===== config.mk =====
export PLATFORM = asap7
export DESIGN_NAME = matmul_sequencer
export DESIGN_NICKNAME = d
export VERILOG_FILES = /design/src/rtl/matmul_sequencer_pkg.sv /design/src/rtl/matmul_sequencer_mac_unit.sv /design/src/rtl/matmul_sequencer.sv
export SDC_FILE = /design/constraint.sdc
export NUM_CORES = 1
export LEC_CHECK = 0
export BUFFER_PORTS_ARGS = -buffer_cell BUFx2_ASAP7_75t_R
export CAP_MARGIN = 20
export CORE_ASPECT_RATIO = 1.25
export CORE_MARGIN = 2
export CORE_UTILIZATION = 59
export CORNER = TC
export CTS_CLUSTER_DIAMETER = 30
export DETAILED_ROUTE_END_ITERATION = 12
export PLACE_DENSITY_LB_ADDON = 0.08
export SETUP_SLACK_MARGIN = 2.0
export SLEW_MARGIN = 0
export SYNTH_ARGS = -nofsm -noshare
export SYNTH_HDL_FRONTEND = slang
export SYNTH_SLANG_ARGS = --single-unit

===== constraint.sdc =====
# times in ps, capacitances in fF
create_clock -name clk -period 1000 [get_ports clk]
set_clock_uncertainty 15 [all_clocks]
set_input_delay 100 -clock clk [delete_from_list [all_inputs] [get_ports clk]]
set_output_delay 100 -clock clk [all_outputs]
set_load 5 [all_outputs]

===== src/rtl/matmul_sequencer_pkg.sv =====
// Shared defaults, FSM encoding and operand-indexing helper for matmul_sequencer.
package matmul_sequencer_pkg;

    // Default geometry: 4-bit unsigned elements, 3x3 matrices, 10-bit results.
    // 10 bits covers the worst case 3 * 15 * 15 = 675 exactly.
    localparam int unsigned DEF_DATA_W = 4;
    localparam int unsigned DEF_N      = 3;
    localparam int unsigned DEF_ACC_W  = 10;

    // Index width for row/col/k; matches the 2-bit coordinate ports.
    localparam int unsigned IDX_W = 2;

    typedef enum logic [1:0] {
        ST_IDLE = 2'd0,
        ST_MAC  = 2'd1,
        ST_EMIT = 2'd2,
        ST_DONE = 2'd3
    } state_t;

    // LSB position of element [r][c] in a row-major flattened matrix.
    function automatic int unsigned elem_lsb(
        input int unsigned r,
        input int unsigned c,
        input int unsigned n,
        input int unsigned w
    );
        return (r * n + c) * w;
    endfunction

endpackage


===== src/rtl/matmul_sequencer_mac_unit.sv =====
// Unsigned multiply-accumulate: acc += a * b at full ACC_W width,
// with a synchronous clear that takes priority over accumulation.
module mac_unit
    import matmul_sequencer_pkg::*;
#(
    parameter int unsigned DATA_W = DEF_DATA_W,
    parameter int unsigned ACC_W  = DEF_ACC_W
) (
    input  logic              clk,
    input  logic              clear_n,
    input  logic              clr,
    input  logic              en,
    input  logic [DATA_W-1:0] a,
    input  logic [DATA_W-1:0] b,
    output logic [ACC_W-1:0]  acc
);

    logic [ACC_W-1:0] prod;

    // Operands widened before the multiply so the product is never truncated.
    always_comb begin
        prod = ACC_W'(a) * ACC_W'(b);
    end

    // Accumulator register: async reset, sync clear, accumulate when enabled.
    always_ff @(posedge clk or negedge clear_n) begin
        if (!clear_n) begin
            acc <= '0;
        end else if (clr) begin
            acc <= '0;
        end else if (en) begin
            acc <= acc + prod;
        end
    end

endmodule


===== src/rtl/matmul_sequencer.sv =====
// Sequential N x N matrix multiplier C = W x X. One MAC per cycle, results
// streamed out row-major over a valid/ready handshake.
module matmul_sequencer
    import matmul_sequencer_pkg::*;
#(
    parameter int unsigned DATA_W = DEF_DATA_W,
    parameter int unsigned N      = DEF_N,
    parameter int unsigned ACC_W  = DEF_ACC_W
) (
    input  logic                     clk,
    input  logic                     clear_n,
    input  logic                     start,
    input  logic [N*N*DATA_W-1:0]    w_flat,
    input  logic [N*N*DATA_W-1:0]    x_flat,
    output logic                     out_valid,
    input  logic                     out_ready,
    output logic [ACC_W-1:0]         out_data,
    output logic [IDX_W-1:0]         out_row,
    output logic [IDX_W-1:0]         out_col,
    output logic                     busy,
    output logic                     done
);

    localparam logic [IDX_W-1:0] LAST = IDX_W'(N - 1);

    state_t                  state;
    logic [IDX_W-1:0]        row;
    logic [IDX_W-1:0]        col;
    logic [IDX_W-1:0]        k;
    logic [N*N*DATA_W-1:0]   w_reg;
    logic [N*N*DATA_W-1:0]   x_reg;
    logic [DATA_W-1:0]       w_op;
    logic [DATA_W-1:0]       x_op;
    logic                    mac_clr;
    logic                    mac_en;
    logic [ACC_W-1:0]        acc;

    // Select W[row][k] and X[k][col] from the captured operands.
    always_comb begin
        w_op = w_reg[elem_lsb(32'(row), 32'(k), N, DATA_W) +: DATA_W];
        x_op = x_reg[elem_lsb(32'(k), 32'(col), N, DATA_W) +: DATA_W];
    end

    // Accumulator held clear while idle and cleared on every accepted element.
    always_comb begin
        mac_clr = (state == ST_IDLE) || ((state == ST_EMIT) && out_ready);
        mac_en  = (state == ST_MAC);
    end

    mac_unit #(
        .DATA_W (DATA_W),
        .ACC_W  (ACC_W)
    ) u_mac (
        .clk     (clk),
        .clear_n (clear_n),
        .clr     (mac_clr),
        .en      (mac_en),
        .a       (w_op),
        .b       (x_op),
        .acc     (acc)
    );

    // The accumulator is frozen during EMIT, so it doubles as the result register.
    assign out_data = acc;
    assign out_row  = row;
    assign out_col  = col;

    // Sequencer FSM with operand capture, index counters and registered status.
    always_ff @(posedge clk or negedge clear_n) begin
        if (!clear_n) begin
            state     <= ST_IDLE;
            row       <= '0;
            col       <= '0;
            k         <= '0;
            out_valid <= 1'b0;
            busy      <= 1'b0;
            done      <= 1'b0;
            w_reg     <= '0;
            x_reg     <= '0;
        end else begin
            done <= 1'b0;
            case (state)
                ST_IDLE: begin
                    if (start) begin
                        w_reg <= w_flat;
                        x_reg <= x_flat;
                        row   <= '0;
                        col   <= '0;
                        k     <= '0;
                        busy  <= 1'b1;
                        state <= ST_MAC;
                    end
                end
                ST_MAC: begin
                    if (k == LAST) begin
                        k         <= '0;
                        out_valid <= 1'b1;
                        state     <= ST_EMIT;
                    end else begin
                        k <= k + 1'b1;
                    end
                end
                ST_EMIT: begin
                    if (out_ready) begin
                        out_valid <= 1'b0;
                        if ((row == LAST) && (col == LAST)) begin
                            row   <= '0;
                            col   <= '0;
                            done  <= 1'b1;
                            state <= ST_DONE;
                        end else begin
                            if (col == LAST) begin
                                col <= '0;
                                row <= row + 1'b1;
                            end else begin
                                col <= col + 1'b1;
                            end
                            state <= ST_MAC;
                        end
                    end
                end
                ST_DONE: begin
                    busy  <= 1'b0;
                    state <= ST_IDLE;
                end
                default: begin
                    state <= ST_IDLE;
                end
            endcase
        end
    end

endmodule


===== asap7_excerpts/config.mk =====
# From asap7/config.mk (excerpt)
# The design's config.mk overrides what is set with ?=.
export DONT_USE_CELLS          = *x1p*_ASAP7* *xp*_ASAP7*
export DONT_USE_CELLS          += SDF* ICG*
export MIN_ROUTING_LAYER       ?= M2
export MIN_CLK_ROUTING_LAYER   ?= M4
export MAX_ROUTING_LAYER       ?= M7

===== asap7_excerpts/tech.lef =====
# From asap7/lef/asap7_tech_1x_201209.lef (excerpt)
LAYER M2
  TYPE ROUTING ;
  DIRECTION HORIZONTAL ;
  WIDTH 0.018 ;
  PITCH 0.045 0.036 ;
END M2
LAYER M3
  TYPE ROUTING ;
  DIRECTION VERTICAL ;
  PITCH 0.036 ;
  WIDTH 0.018 ;
END M3
LAYER M4
  TYPE ROUTING ;
  DIRECTION HORIZONTAL ;
  PITCH 0.048 ;
  WIDTH 0.024 ;
END M4
LAYER M5
  TYPE ROUTING ;
  DIRECTION VERTICAL ;
  PITCH 0.048 ;
  WIDTH 0.024 ;
END M5
LAYER M6
  TYPE ROUTING ;
  DIRECTION HORIZONTAL ;
  PITCH 0.064 ;
  WIDTH 0.032 ;
END M6
LAYER M7
  TYPE ROUTING ;
  DIRECTION VERTICAL ;
  PITCH 0.064 ;
  WIDTH 0.032 ;
  TYPE ROUTING ;
  DIRECTION VERTICAL ;
END M7
# From asap7/lef/asap7sc7p5t_28_R_1x_220121a.lef (excerpt)
SITE asap7sc7p5t
  CLASS CORE ;
  SIZE 0.054 BY 0.270 ;
END asap7sc7p5t

===== asap7_excerpts/setRC.tcl =====
# From asap7/setRC.tcl (excerpt)
# Resistance in kohm and capacitance in fF, per um of wire. Final timing uses extracted values instead.
set_layer_rc -layer M2 -resistance 4.62311E-02 -capacitance 1.84542E-01
set_layer_rc -layer M3 -resistance 3.63251E-02 -capacitance 1.53955E-01
set_layer_rc -layer M4 -resistance 2.03083E-02 -capacitance 1.89434E-01
set_layer_rc -layer M5 -resistance 1.93005E-02 -capacitance 1.71593E-01
set_layer_rc -layer M6 -resistance 1.18619E-02 -capacitance 1.76146E-01
set_layer_rc -layer M7 -resistance 1.25311E-02 -capacitance 1.47030E-01
set_wire_rc -signal -resistance 3.23151E-02 -capacitance 1.73323E-01
set_wire_rc -clock -resistance 5.13971E-02 -capacitance 1.44549E-01

===== asap7_excerpts/cells.lib =====
/* Parts of the Liberty data used for synthesis and timing (excerpt, values as in the source). It
   holds, for a selection of cell families, the type with the most instances after synthesis of run
   1. Some cells of the worst setup path after synthesis of run 1 are included. Delay tables are
   given for some arcs of that path, cut to the rows and columns near its slews and loads. Where
   several tables fit an arc's edges, the slowest sets its delay; tables that set no delay on this
   path are left out. The other tables are samples, cut to their first index points. Units and
   nominal conditions, the same in each file, are given once. Everything else is left out. */
/* asap7/lib/NLDM/asap7sc7p5t_AO_RVT_TT_nldm_211120.lib.gz */
library (asap7sc7p5t_AO_RVT_TT_nldm_211120) {
  delay_model : table_lookup;
  capacitive_load_unit (1,ff);
  leakage_power_unit : "1pW";
  time_unit : "1ps";
  voltage_unit : "1V";
  nom_temperature : 25;
  nom_voltage : 0.7;
  operating_conditions (PVT_0P7V_25C) {
    process : 1;
    temperature : 25;
    voltage : 0.7;
  }
  lu_table_template (delay_template_7x7_x1) {
    variable_1 : input_net_transition;
    variable_2 : total_output_net_capacitance;
  }
  power_lut_template (power_template_7x7_x1) {
    variable_1 : input_transition_time;
    variable_2 : total_output_net_capacitance;
  }
  cell (AO21x1_ASAP7_75t_R) {
    area : 0.08748;
    leakage_power () {
      value : 121.333;
    }
    pin (Y) {
      direction : output;
      function : "(A1 * A2) + (B)";
      timing () {
        related_pin : "B";
        timing_sense : positive_unate;
        timing_type : combinational;
        when : "(!A1 * A2)";
        cell_fall (delay_template_7x7_x1) {
          index_1 ("10, 20");
          index_2 ("0.72, 1.44");
          values ( \
            "22.0584, 25.1099", \
            "24.6174, 27.6486" \
          );
        }
      }
      internal_power () {
        related_pin : "B";
        when : "(!A1 * !A2)";
        rise_power (power_template_7x7_x1) {
          index_1 ("5, 10, 20");
          index_2 ("0.72, 1.44, 2.88");
          values ( \
            "0.101072, 0.105126, 0.108445", \
            "0.096912, 0.100737, 0.104178", \
            "0.092836, 0.0960597, 0.100402" \
          );
        }
      }
    }
    pin (A1) {
      direction : input;
      capacitance : 0.556025;
    }
    pin (A2) {
      direction : input;
      capacitance : 0.57002;
    }
    pin (B) {
      direction : input;
      capacitance : 0.570737;
    }
  }
}
/* asap7/lib/NLDM/asap7sc7p5t_INVBUF_RVT_TT_nldm_220122.lib.gz */
library (asap7sc7p5t_INVBUF_RVT_TT_nldm_211120) {
  lu_table_template (delay_template_7x7_x1) {
    variable_1 : input_net_transition;
    variable_2 : total_output_net_capacitance;
  }
  cell (INVx1_ASAP7_75t_R) {
    area : 0.04374;
    pin (Y) {
      direction : output;
      function : "!A";
      timing () {
        related_pin : "A";
        timing_sense : negative_unate;
        timing_type : combinational;
        cell_rise (delay_template_7x7_x1) {
          index_1 ("20, 40, 80");
          index_2 ("0.72, 1.44, 2.88");
          values ( \
            "11.5932, 15.2686, 21.1646", \
            "15.6899, 20.6986, 28.2361", \
            "21.0838, 28.1233, 38.7407" \
          );
        }
      }
    }
    pin (A) {
      direction : input;
      capacitance : 0.619928;
    }
  }
}
/* asap7/lib/NLDM/asap7sc7p5t_SEQ_RVT_TT_nldm_220123.lib */
library (asap7sc7p5t_SEQ_RVT_TT_nldm_220123) {
  power_lut_template (passive_power_template_7x1) {
    variable_1 : input_transition_time;
  }
  cell (DFFASRHQNx1_ASAP7_75t_R) {
    area : 0.37908;
    leakage_power () {
      value : 288.555;
    }
    pin (QN) {
      direction : output;
      function : "IQN";
    }
    pin (CLK) {
      direction : input;
      capacitance : 0.462899;
      internal_power () {
        when : "(!D * !RESETN * !SETN * !QN)";
        rise_power (passive_power_template_7x1) {
          index_1 ("5, 10, 20");
          values ( \
            "0.267014, 0.264108, 0.259228" \
          );
        }
      }
    }
    pin (D) {
      direction : input;
      capacitance : 0.561679;
    }
    pin (RESETN) {
      direction : input;
      capacitance : 0.73979;
    }
    pin (SETN) {
      direction : input;
      capacitance : 1.07945;
    }
    ff (IQN,IQNN) {
      clear : "!SETN";
      clocked_on : "CLK";
      next_state : "!D";
      preset : "!RESETN";
    }
  }
}
/* asap7/lib/NLDM/asap7sc7p5t_SIMPLE_RVT_TT_nldm_211120.lib.gz */
library (asap7sc7p5t_SIMPLE_RVT_TT_nldm_211120) {
  lu_table_template (delay_template_7x7_x1) {
    variable_1 : input_net_transition;
    variable_2 : total_output_net_capacitance;
  }
  cell (AND2x2_ASAP7_75t_R) {
    area : 0.08748;
    pin (Y) {
      direction : output;
      function : "(A * B)";
      timing () {
        related_pin : "B";
        timing_sense : positive_unate;
        timing_type : combinational;
        cell_fall (delay_template_7x7_x1) {
          index_1 ("10, 20, 40");
          index_2 ("1.44, 2.88");
          values ( \
            "20.6979, 23.8095", \
            "24.3725, 27.4639", \
            "30.8326, 34.0313" \
          );
        }
      }
    }
    pin (A) {
      direction : input;
      capacitance : 0.483326;
    }
    pin (B) {
      direction : input;
      capacitance : 0.526322;
    }
  }
  cell (FAx1_ASAP7_75t_R) {
    area : 0.20412;
    pin (CON) {
      direction : output;
      function : "(!A * !B) + (!A * !CI) + (!B * !CI)";
    }
    pin (SN) {
      direction : output;
      function : "(A * B * !CI) + (A * !B * CI) + (!A * B * CI) + (!A * !B * !CI)";
      timing () {
        related_pin : "CI";
        timing_sense : non_unate;
        timing_type : combinational;
        cell_fall (delay_template_7x7_x1) {
          index_1 ("10, 20");
          index_2 ("0.72, 1.44, 2.88, 5.76");
          values ( \
            "38.0219, 51.8179, 79.0035, 132.937", \
            "40.9192, 54.6979, 82.2491, 136.04" \
          );
        }
      }
    }
    pin (A) {
      direction : input;
      capacitance : 1.82696;
    }
    pin (B) {
      direction : input;
      capacitance : 1.99671;
    }
    pin (CI) {
      direction : input;
      capacitance : 1.49446;
    }
  }
  cell (NOR2x1_ASAP7_75t_R) {
    area : 0.08748;
    leakage_power () {
      value : 82.0628;
    }
    pin (Y) {
      direction : output;
      function : "(!A * !B)";
    }
    pin (A) {
      direction : input;
      capacitance : 1.00136;
    }
    pin (B) {
      direction : input;
      capacitance : 1.01718;
    }
  }
  cell (OR5x1_ASAP7_75t_R) {
    area : 0.11664;
    pin (Y) {
      direction : output;
      function : "(A) + (B) + (C) + (D) + (E)";
      timing () {
        related_pin : "E";
        timing_sense : positive_unate;
        timing_type : combinational;
        cell_fall (delay_template_7x7_x1) {
          index_1 ("5, 10, 20");
          index_2 ("0.72, 1.44, 2.88");
          values ( \
            "45.4282, 49.9858, 57.2298", \
            "46.5301, 51.051, 58.3369", \
            "48.4148, 52.9409, 60.2208" \
          );
        }
      }
    }
    pin (A) {
      direction : input;
      capacitance : 0.516661;
    }
    pin (B) {
      direction : input;
      capacitance : 0.469667;
    }
    pin (C) {
      direction : input;
      capacitance : 0.468006;
    }
    pin (D) {
      direction : input;
      capacitance : 0.468636;
    }
    pin (E) {
      direction : input;
      capacitance : 0.505944;
    }
  }
  cell (XNOR2x2_ASAP7_75t_R) {
    area : 0.16038;
    pin (Y) {
      direction : output;
      function : "(A * B) + (!A * !B)";
      timing () {
        related_pin : "A";
        timing_sense : negative_unate;
        timing_type : combinational;
        when : "!B";
        cell_fall (delay_template_7x7_x1) {
          index_1 ("10, 20, 40");
          index_2 ("1.44, 2.88");
          values ( \
            "35.4331, 39.0641", \
            "38.5392, 42.1549", \
            "43.2003, 46.8208" \
          );
        }
      }
    }
    pin (A) {
      direction : input;
      capacitance : 0.972655;
    }
    pin (B) {
      direction : input;
      capacitance : 0.940348;
    }
  }
}

# Cells and area after synthesis of run 1, for the excerpt's cell types
[synth_cells_by_type]
columns = ["lib_cell", "n", "area_um2"]
rows = [
  ["AO21x1", 108, 9.448],
  ["DFFASRHQNx1", 93, 35.254],
  ["NOR2x1", 74, 6.474],
  ["AND2x2", 42, 3.674],
  ["INVx1", 28, 1.225],
  ["XNOR2x2", 16, 2.566],
  ["FAx1", 9, 1.837],
  ["OR5x1", 1, 0.117],
  ["types not in the excerpt (29)", 274, 29.000],
  ["all cells", 645, 89.594],
]

# Slew, load and delay along the worst setup path after synthesis of run 1
# Ideal clock, no wire load.
[synth_path_start]
kind = "flip-flop to flip-flop"
launch_clk_at_ps = 0.0
[synth_path_arcs]
columns = ["lib_cell", "pins", "edges", "input_slew_ps", "fanout", "load_cap_fF", "arc_delay_ps", "out_arrival_ps"]
rows = [
  ["DFFASRHQNx1", "CLK -> QN", "rise -> fall", 0.0, 3, 2.25, 61.5, 61.5],
  ["BUFx2", "A -> Y", "fall -> fall", 33.6, 10, 6.66, 38.1, 99.6],
  ["BUFx3", "A -> Y", "fall -> fall", 27.0, 10, 6.20, 30.7, 130.3],
  ["AND2x2", "B -> Y", "fall -> fall", 18.7, 4, 1.86, 24.8, 155.1],
  ["OA211x2", "B -> Y", "fall -> fall", 11.7, 1, 0.57, 34.9, 190.1],
  ["AO21x1", "B -> Y", "fall -> fall", 12.6, 1, 0.47, 21.7, 211.7],
  ["AO221x1", "A1 -> Y", "fall -> fall", 9.0, 2, 1.33, 32.8, 244.5],
  ["NAND2x1", "A -> Y", "fall -> rise", 16.3, 4, 2.63, 22.2, 266.7],
  ["AND2x2", "B -> Y", "rise -> rise", 30.6, 2, 1.59, 27.2, 293.9],
  ["XNOR2x2", "A -> Y", "rise -> fall", 13.0, 1, 0.84, 34.8, 328.7],
  ["XNOR2x2", "B -> Y", "fall -> rise", 10.0, 1, 1.49, 29.8, 358.6],
  ["FAx1", "CI -> SN", "rise -> fall", 12.9, 1, 0.62, 36.9, 395.5],
  ["INVx1", "A -> Y", "fall -> rise", 25.3, 1, 1.49, 16.9, 412.4],
  ["FAx1", "CI -> SN", "rise -> fall", 19.7, 2, 2.95, 83.5, 496.0],
  ["MAJx2", "C -> Y", "fall -> fall", 70.0, 1, 0.96, 41.5, 537.4],
  ["MAJx2", "C -> Y", "fall -> fall", 11.4, 2, 1.93, 30.3, 567.8],
  ["MAJx2", "C -> Y", "fall -> fall", 15.2, 1, 0.96, 29.0, 596.8],
  ["MAJx2", "C -> Y", "fall -> fall", 11.9, 4, 2.87, 32.8, 629.6],
  ["OR5x1", "E -> Y", "fall -> fall", 18.5, 1, 0.39, 46.1, 675.7],
  ["OA211x2", "B -> Y", "fall -> fall", 14.3, 2, 1.64, 38.8, 714.5],
  ["OA211x2", "B -> Y", "fall -> fall", 16.3, 1, 0.82, 37.2, 751.7],
  ["AO211x2", "B -> Y", "fall -> fall", 13.5, 1, 0.56, 23.7, 775.4],
]
[synth_path_end]
arrival_time_ps = 775.4
t_required_ps = 976.8
setup_slack_ps = 201.5

==> results of run 1 <==
-- layout make-up --
| type | count | area share |
|---|---|---|
| Tap cell | 100 | 0.0288 |
| Sequential cell | 93 | 0.348 |
| Timing Repair Buffer | 98 | 0.0715 |
| Inverter | 34 | 0.0160 |
| Multi-Input combinational cell | 472 | 0.479 |
| Clock buffer | 13 | 0.0145 |
| Tie cell | 93 | 0.0402 |
| Clock inverter | 2 | 0.00187 |
-- where the power goes --
group | internal [mW] | leakage, nW | switching [mW]
registers | 0.181 | 15.8 | 0.0527
logic | 0.346 | 50.9 | 0.308
clock network | 0.0277 | 2.05 | 0.0365
-- cell families (layout without fill, tap and decap cells) --
| kind of cell | Yosys count | in the layout | synth area share |
|---|---|---|---|
| XOR/XNOR | 27 | 27 | 0.0483 |
| AO/OA/AOI/OAI | 202 | 202 | 0.235 |
| AND/OR/NAND/NOR | 223 | 223 | 0.222 |
| buffers and inverters | 79 | 147 | 0.0643 |
| flip-flops | 93 | 93 | 0.393 |
| other | 1 | 93 | 0.000488 |
| adder cells (fa/ha/maj) | 20 | 20 | 0.0366 |
-- Yosys cell counts (all sizes together) --
cell,number,area share
AO211,1,0.0026
OR5,1,0.0013
AND3,18,0.018
AOI21,3,0.0039
AO221,15,0.024
MAJ,11,0.016
NAND2,29,0.028
XOR2,11,0.020
TIEHI,1,0.00049
OA222,4,0.0078
DFFASRHQN,93,0.39
OA22,1,0.0016
AOI22,1,0.0016
OAI22,1,0.0016
OA211,14,0.018
FA,9,0.021
AND2,42,0.041
OR2,16,0.016
AO22,11,0.016
AO32,8,0.010
INV,34,0.018
BUF,45,0.046
OR3,23,0.022
NOR3,1,0.0018
NOR2,74,0.072
AND4,7,0.0080
XNOR2,16,0.029
OR4,12,0.014
OA21,30,0.034
AO21,108,0.11
OAI21,5,0.0065
-- worst max-delay path by stage --
stage                                          end                   start  slack (ps)
after detailed placement  u_mac.acc[8]$_DFFE_PN0P_        k[0]$_DFFE_PN0P_         103
final                     u_mac.acc[8]$_DFFE_PN0P_        k[0]$_DFFE_PN0P_          95
after global routing      u_mac.acc[8]$_DFFE_PN0P_        k[0]$_DFFE_PN0P_          66
after CTS                 u_mac.acc[8]$_DFFE_PN0P_        k[0]$_DFFE_PN0P_          99
after global placement    u_mac.acc[8]$_DFFE_PN0P_        k[0]$_DFFE_PN0P_         117
after floorplan           u_mac.acc[9]$_DFFE_PN0P_  out_row[0]$_DFFE_PN0P_         201
-- critical path, stage by stage (launching register included) --
cell         delay (ps)
DFFASRHQNx1         129
BUFx3                66
NAND2x1              24
OA222x2              41
NAND2x1               9
AO21x1               23
AO221x1              33
NAND2x1              26
AND2x2               29
XNOR2x2              35
XNOR2x2              30
FAx1                 38
INVx1                17
FAx1                 87
FAx1                 56
INVx1                19
MAJx2                31
MAJx2                32
MAJx2                31
OR2x2                26
OA211x2              39
OA211x2              33
OR3x1                29
-- routing by layer --
layer  wire, um  global-route usage  share of wire  vias to the layer above
M3          959               0.172           0.50                      446
M1            -                   -              -                     2441
M5           96              0.0344          0.050                        2
M4          188              0.0250          0.097                       88
M2          684               0.193           0.35                     3596
M7            3             0.00147         0.0016                        -
M6            0            0.000228              0                        2
-- metrics by stage --
stage	util	total power, mW	hold WS (ps)
6_report	0.685	0.952	29.0
5_1_grt	0.685	0.987	25.7
4_1_cts	0.685	0.952	31.7
3_5_place_dp	0.673	0.889	46.4
3_3_place_gp	0.673	0.876	46.1
2_1_floorplan	-	0.838	43.3
==> results.cfg, run 1 <==
[final_layout]
multi_input_area_um2 = 48.5
layout.area.seq_um2 = 35.3
layout_commonest_cell = AO21x1
mostFrequentLayoutCells = AO21x1 (108), DFFASRHQNx1 (93), TIEHIx1 (93), BUFx2 (93), NOR2x1 (74)
layout-drive-gt1-share = 0.332
stdcell_count = 905
syn_to_final_growth_pct = 13.1
final_area_um2 = 101
num_antenna_cells = 0
fillers = 836
nets = 886

[sta]
finalHoldViolations = 0
setup_viol = 0
finalMaxSlewViolations = 0
rsz0062_at_grt = no
tightest_slew_ps = 227
finalCriticalPeriod_ps = 905
setup_ws_ps = 95.0
tns_ps = 0
fin_crit_sh = 0.905
fmax_ghz = 1.11
relSlewSlack = 0.290

[drt]
firstDrtPassIters = 4
drt_iter0_drc = 237
via_per_inst = 7.27
drc_errors = 0
ant_nets = 0
wl_per_cell_um = 2.14
via_count = 6575
drt-total-wl_um = 1930

[setup_path]
ff2ff_setup_slack_ps = 95
r2r_start = k[0]$_DFFE_PN0P_
critPathMaxFanout = 24
reg2reg_depth = 22
crit_path_start_kind = register
setup.worst_path.end_class = register
arrival_ps = 954
crit_type = reg -> reg
worst_ep_required_time_ps = 1049
reg2reg_to = u_mac.acc[8]$_DFFE_PN0P_

[clock_network]
root_buffer = BUFx4
cts_sinks = 93
cts_buffers = 9
cts_tree = built
postCtsSetupRepairBufs = 0
cts_hold_buffers = 0
cts.repair.resized = 0
cts_max_level = 3
clk_latency_ps = 66
clockBufferDepth = 2
clk_pin_slew_ps = 28

[logic_synthesis]
synth_area_um2 = 89.6
syn_inst = 645
yosysSeqAreaShare = 0.393
synthDistinctLibCells = 37
syn-mean-instance-area_um2 = 0.139
yosysWarnings = 1
ys_ff_latch = 93

[placed_design]
dp_hpwl_um = 1500
place_ws_ps = 103
placedCellCount = 890
placed_cell_area_um2 = 99.6
io_buffers = 92
gp_congestion = 0.591

[pwr]
p_per_area_mw_per_mm2 = 9390
p_leak_nw = 68.8
vdd_ir_drop_max_uv = 11200

[floorplanning]
dieArea_um2 = 267
start_util = 0.605
die_x_um = 15.0
top_level_ports = 93
core-area_um2 = 148
row_count = 50
chipHeight_um = 17.8

[global_routing]
grt_max_degree = 72
overflow = 0
grt_pass1_wl_um = 3090
grt_usage = 0.0870
grt_pass1_vias = 6064

[flow_run]
cap_violations = 0

[worst_hold_path]
hold_class = in -> async

[run_status]
status = finished clean
No activity file was read; power rests on OpenSTA's default activity.
==> inputs of run 2 (changes only) <==
--- a/config.mk
+++ b/config.mk
@@ -9,11 +9,12 @@
 export CAP_MARGIN = 20
 export CORE_ASPECT_RATIO = 1.25
 export CORE_MARGIN = 2
-export CORE_UTILIZATION = 59
+export CORE_UTILIZATION = 53
 export CORNER = TC
 export CTS_CLUSTER_DIAMETER = 30
 export DETAILED_ROUTE_END_ITERATION = 12
 export PLACE_DENSITY_LB_ADDON = 0.08
+export RECOVER_POWER = 25
 export SETUP_SLACK_MARGIN = 2.0
 export SLEW_MARGIN = 0
 export SYNTH_ARGS = -nofsm -noshare
==> constraint.sdc (replaced) <==
# times in ps, capacitances in fF
create_clock -name clk -period 735 [get_ports clk]
set_clock_uncertainty 15 [all_clocks]
set_input_delay 73.5 -clock clk [delete_from_list [all_inputs] [get_ports clk]]
set_output_delay 73.5 -clock clk [all_outputs]
set_load 5 [all_outputs]
==> run 2 against run 1 <==
  * The flow now finishes with violations (setup timing)
  * Critical path depth down 2
  * Die area up 8.5%
  * Count of clock-buffer cells in the layout down 1
==> results.cfg, run 2 (synthesis results as in run 1) <==
[run_status]
status = finished with violations
violations = setup timing

[drt]
firstDrtPassIters = 4
drt-total-wl_um = 2020
via_per_inst = 6.89
wl_per_cell_um = 2.05
drc_errors = 0
ant_nets = 0
drt_iter0_drc = 252
via_count = 6809

[floorplanning]
top_level_ports = 93
chipHeight_um = 18.5
start_util = 0.542
row_count = 53
die_x_um = 15.6
core-area_um2 = 165
dieArea_um2 = 290

[clock_network]
cts_max_level = 3
clockBufferDepth = 2
clk_pin_slew_ps = 31
cts_sinks = 93
root_buffer = BUFx4
clk_latency_ps = 67
cts_tree = built
cts_buffers = 9

[setup_path]
crit_path_start_kind = register
crit_type = reg -> reg
cpMaxStageDelayCell = DFFASRHQNx1
critPathMaxFanout = 20
reg2reg_to = u_mac.acc[9]$_DFFE_PN0P_
arrival_ps = 819
crit_start = k[0]$_DFFE_PN0P_
path_depth = 20
cpPeakStageDelay_ps = 68
worst_ep_required_time_ps = 784
cp_top_family = adder cells
setup.worst_path.end_class = register
ff2ff_setup_slack_ps = -35
r2r_start = k[0]$_DFFE_PN0P_
reg2reg_depth = 20
crit_buf_inv = 4
crit_chain = BUFx5 -> BUFx3 -> OR3x1 -> OA222x2 -> AO221x1 -> AO21x1 -> NAND2x1 -> BUFx3 -> AND2x2 -> FAx1 -> XOR2x2 -> FAx1 -> BUFx3 -> MAJx2 -> MAJx2 -> MAJx2 -> OR5x1 -> OA211x2 -> OA211x2 -> AO211x2
critPathCapture = u_mac.acc[9]$_DFFE_PN0P_

[global_routing]
grt_pass1_wl_um = 3210
grt_max_degree = 67
grt.busiest_layer = M2
grt_usage = 0.0839
grt_pass1_vias = 6415
use_m2 = 0.182
m3_usage = 0.175
overflow = 0
m4_usage = 0.0267

[sta]
rsz0062_at_grt = yes
fin_crit_sh = 1.05
finalCriticalPeriod_ps = 770
setup_ws_ps = -34.7
fmax_ghz = 1.30
finalMaxSlewViolations = 0
relSlewSlack = 0.142
tightest_slew_ps = 275
finalHoldViolations = 0
setup_viol = 3

[worst_hold_path]
hold_class = in -> reg

[placed_design]
place_ws_ps = -56.5
dp_hpwl_um = 1580
io_buffers = 92
placedCellCount = 956
placed_cell_area_um2 = 106
gp_congestion = 0.606

[final_layout]
stdcell_count = 988
num_antenna_cells = 0
nets = 962
syn_to_final_growth_pct = 21.8
layout_commonest_cell = AO21x1
fillers = 918
final_area_um2 = 109
mostFrequentLayoutCells = AO21x1 (108), BUFx2 (94), DFFASRHQNx1 (93), TIEHIx1 (93), NOR2x1 (74)
layout-drive-gt1-share = 0.390

[flow_run]
cap_violations = 0
-- run 2: metrics by stage --
step / TNS (ps) / hold WS, ps / util
6_report: -96.8 / 6.83 / 0.660
5_1_grt: -150 / 1.56 / 0.660
4_1_cts: -85.7 / 5.07 / 0.659
3_5_place_dp: -155 / 45.8 / 0.639
3_3_place_gp: -109 / 45.4 / 0.639
2_1_floorplan: -76.4 / 37.3 / -
-- run 2: what timing repair did --
item | in CTS | in global routing
hold buffers | 1 | 0
endpoints found under the setup margin | 3 | 3
endpoints found under the hold margin | 9 | 0
pin swaps | 7 | 1
setup buffers | 14 | 1
gates resized for setup | 2 | 1
-- run 2: worst register-to-register path: cells and delay by family (launching register included) --
| kind | cells | stage delay (ps) |
|---|---|---|
| adder cells (fa/ha/maj) | 5 | 207 |
| AO/OA/AOI/OAI | 6 | 193 |
| AND/OR/NAND/NOR | 4 | 123 |
| buffers and inverters | 4 | 121 |
| flip-flops | 1 | 68 |
| XOR/XNOR | 1 | 43 |
-- run 2: layout make-up --
type | instances | area (um2) | share of cell area
repair buffers | 174 | 14.8 | 0.135
clock buffers | 12 | 1.47 | 0.0135
multi-input cells | 472 | 48.5 | 0.445
clock inverters | 4 | 0.350 | 0.00321
flip-flops and latches | 93 | 35.3 | 0.323
well taps | 106 | 3.09 | 0.0283
inverters | 34 | 1.62 | 0.0148
tie cells | 93 | 4.07 | 0.0373
-- run 2: worst min path at each step --
stage                          start                     to  slack, ps  cells past startpoint
5_1_grt                   x_flat[25]  x_reg[25]$_DFFE_PN0P_          2                      2
2_1_floorplan                clear_n       busy$_DFFE_PN0P_         37                      0
3_5_place_dp   out_valid$_DFFE_PN0P_  out_valid$_DFFE_PN0P_         46                      1
6_report                  w_flat[26]  w_reg[26]$_DFFE_PN0P_          7                      2
4_1_cts                   x_flat[22]  x_reg[22]$_DFFE_PN0P_          5                      2
3_3_place_gp   out_valid$_DFFE_PN0P_  out_valid$_DFFE_PN0P_         45                      1
-- run 2: metal layers --
metal / share of wire / routed length (um)
M7: 0 / 0
M6: 0 / 0
M5: 0.035 / 70
M4: 0.098 / 199
M3: 0.51 / 1020
M2: 0.36 / 727
Power of run 2 is left out: the tool's default activity adds up to more than one toggle a clock period on the data nets, which glitch-free logic cannot reach.
==> inputs of run 3 (changes only) <==
--- a/config.mk
+++ b/config.mk
@@ -19,4 +19,6 @@
 export SLEW_MARGIN = 0
 export SYNTH_ARGS = -nofsm -noshare
 export SYNTH_HDL_FRONTEND = slang
+export SYNTH_HIERARCHICAL = 1
+export SYNTH_MINIMUM_KEEP_SIZE = 0
 export SYNTH_SLANG_ARGS = --single-unit
==> run 3 against run 2 <==
  * The flow still finishes with violations (setup timing)
  * Count of clock-buffer cells in the layout grew 1
  * Worst setup slack improved by 31 ps
  * Hold slack better by 0.39 ps
  * Maximum frequency grew 4.3%
  * Design area down 6.0%
  * Via count decreased by 9.2%
  * Cell count down 6.3%
  * Register-to-register slack improved by 31 ps
  * Critical endpoint is now u_mac/acc[8]$_DFFE_PN0P_
==> results.cfg, run 3 <==
[placed_design]
dp_hpwl_um = 1420
placed_cell_area_um2 = 99.0
gp_congestion = 0.562
io_buffers = 92

[setup_path]
arrival_ps = 783
ff2ff_setup_slack_ps = -3
setup.worst_path.end_class = register
critPathMaxFanout = 7
worst_ep_required_time_ps = 780
crit_path_start_kind = register
crit_type = reg -> reg
cpMaxStageDelayCell = DFFASRHQNx1
cpPeakStageDelay_ps = 82
crit_chain = BUFx6f -> NAND3x1 -> OA31x2 -> NOR2x1 -> OR3x1 -> AO32x1 -> AO21x2 -> AND2x2 -> XNOR2x2 -> XNOR2x2 -> FAx1 -> INVx1 -> FAx1 -> INVx1 -> FAx1 -> MAJx2 -> MAJx2 -> MAJx2 -> AO21x2 -> AND3x1 -> OR4x1
reg2reg_depth = 21

[logic_synthesis]
yosysWarnings = 33
yosysTopAreaCell = DFFASRHQNx1
syn-mean-instance-area_um2 = 0.138
ys_ff_latch = 93
synthDistinctLibCells = 42
yosysSeqAreaShare = 0.415
synth_area_um2 = 84.9
syn_inst = 614
async_flop_share = 1.00
dominantRegCellSynth = DFFASRHQNx1
synth_most_common_cell = AO21x1
ys_top_cells_by_count = AO21x1 (110), DFFASRHQNx1 (93), NOR2x1 (60), INVx1 (50), AND2x2 (48)
yosys-top-cells-area = DFFASRHQNx1 (42%), AO21x1 (11%), NOR2x1 (6.2%), AND2x2 (4.9%), NAND2x1 (4.1%)
yosysTopAreaCellShare = 0.415

[sta]
setup_viol = 1
tns_ps = -3.27
tightest_slew_ps = 313
fmax_ghz = 1.35
relSlewSlack = 0.0205
rsz0062_at_grt = yes
setup_ws_ps = -3.27
finalMaxSlewViolations = 0
finalHoldViolations = 0
finalCriticalPeriod_ps = 738
fin_crit_sh = 1.00

[clock_network]
cts_max_level = 3
clk_latency_ps = 67
clk_pin_slew_ps = 29
root_buffer = BUFx4
cts_buffers = 9
cts_sinks = 93
cts_tree = built
clockBufferDepth = 2

[global_routing]
overflow = 0
grt_usage = 0.0809
grt.busiest_layer = M2
grt_max_degree = 114
grt_pass1_vias = 5795
use_m2 = 0.172
m4_usage = 0.0240
grt_pass1_wl_um = 2900
m3_usage = 0.168

[drt]
drt-total-wl_um = 1810
via_count = 6182
firstDrtPassIters = 4
drt_iter0_drc = 190
ant_nets = 0
via_per_inst = 6.68
drc_errors = 0
wl_per_cell_um = 1.95

[floorplanning]
chipHeight_um = 18.2
top_level_ports = 93
row_count = 51
die_x_um = 15.3
start_util = 0.549
dieArea_um2 = 278
core-area_um2 = 155

[final_layout]
nets = 904
num_antenna_cells = 0
layout_commonest_cell = AO21x1
mostFrequentLayoutCells = AO21x1 (108), BUFx2 (95), DFFASRHQNx1 (93), TIEHIx1 (93), NOR2x1 (60)
final_util = 0.663
final_area_um2 = 103
syn_to_final_growth_pct = 20.8
layout-drive-gt1-share = 0.341

[run_status]
status = finished with violations
violations = setup timing

[flow_run]
cap_violations = 0

[worst_hold_path]
hold_class = in -> reg
hold_path_depth = 2
==> run 3: kinds of logic (layout without fill, tap and decap cells) <==
kind of cell / Yosys count / in the layout / share of synthesized area
AND/OR/NAND/NOR: 198 / 198 / 0.208
AO/OA/AOI/OAI: 190 / 190 / 0.228
flip-flops: 93 / 93 / 0.415
buffers and inverters: 88 / 207 / 0.0635
XOR/XNOR: 28 / 28 / 0.0536
adder cells (fa/ha/maj): 15 / 15 / 0.0309
other: 2 / 93 / 0.00103
==> run 3: stage by stage <==
| step | cells | hold WS (ps) | setup slack, ps |
|---|---|---|---|
| global placement | 898 | 42.7 | 1.74 |
| finish | 926 | 7.22 | -3.27 |
| floorplan | 705 | 37.3 | 2.22 |
| detailed placement | 898 | 44.1 | -6.34 |
| global route | 926 | 1.61 | -22.0 |
| CTS | 923 | 5.48 | -1.22 |
==> run 3: path summary, 6_finish.rpt <==
path,from,endpoint
min,x_flat[23],x_reg[23]$_DFFE_PN0P_
max,k[0]$_DFFE_PN0P_,u_mac/acc[8]$_DFFE_PN0P_
max in group asynchronous,clear_n,x_reg[16]$_DFFE_PN0P_
min reg2reg,u_mac/acc[6]$_DFFE_PN0P_,u_mac/acc[6]$_DFFE_PN0P_
max reg2reg,k[0]$_DFFE_PN0P_,u_mac/acc[8]$_DFFE_PN0P_
min in group asynchronous,clear_n,u_mac/acc[9]$_DFFE_PN0P_
==> run 3: critical path, delay by kind of cell (launching register included) <==
kind	cells	cell delay, ps
AND/OR/NAND/NOR	6	139
adder cells (fa/ha/maj)	6	230
AO/OA/AOI/OAI	4	125
buffers and inverters	3	72
XOR/XNOR	2	67
flip-flops	1	82
==> run 3: what timing repair did <==
| item | 4_1_cts | 5_1_grt |
|---|---|---|
| gates cloned | 1 | 0 |
| resized for setup | 0 | 1 |
| hold endpoints to repair | 29 | 0 |
| setup buffers | 7 | 2 |
| hold buffers | 1 | 0 |
| endpoints found under the setup margin | 1 | 2 |
| pin swaps | 3 | 3 |
==> run 3: layer usage <==
| metal | wire (um) | share of wire |
|---|---|---|
| M7 | 0 | 0 |
| M6 | 0 | 0 |
| M5 | 81 | 0.045 |
| M4 | 156 | 0.086 |
| M3 | 931 | 0.51 |
| M2 | 639 | 0.35 |
==> run 3: final cells by class <==
cell class	count	area, um2
Tie cell	93	4.07
Sequential cell	93	35.3
Clock inverter	3	0.481
Timing Repair Buffer	134	11.3
Clock buffer	13	1.68
Fill cell	857	52.1
Multi-Input combinational cell	431	44.2
Tap cell	102	2.97
Inverter	57	2.68
Power of run 3 is left out for the same reason.
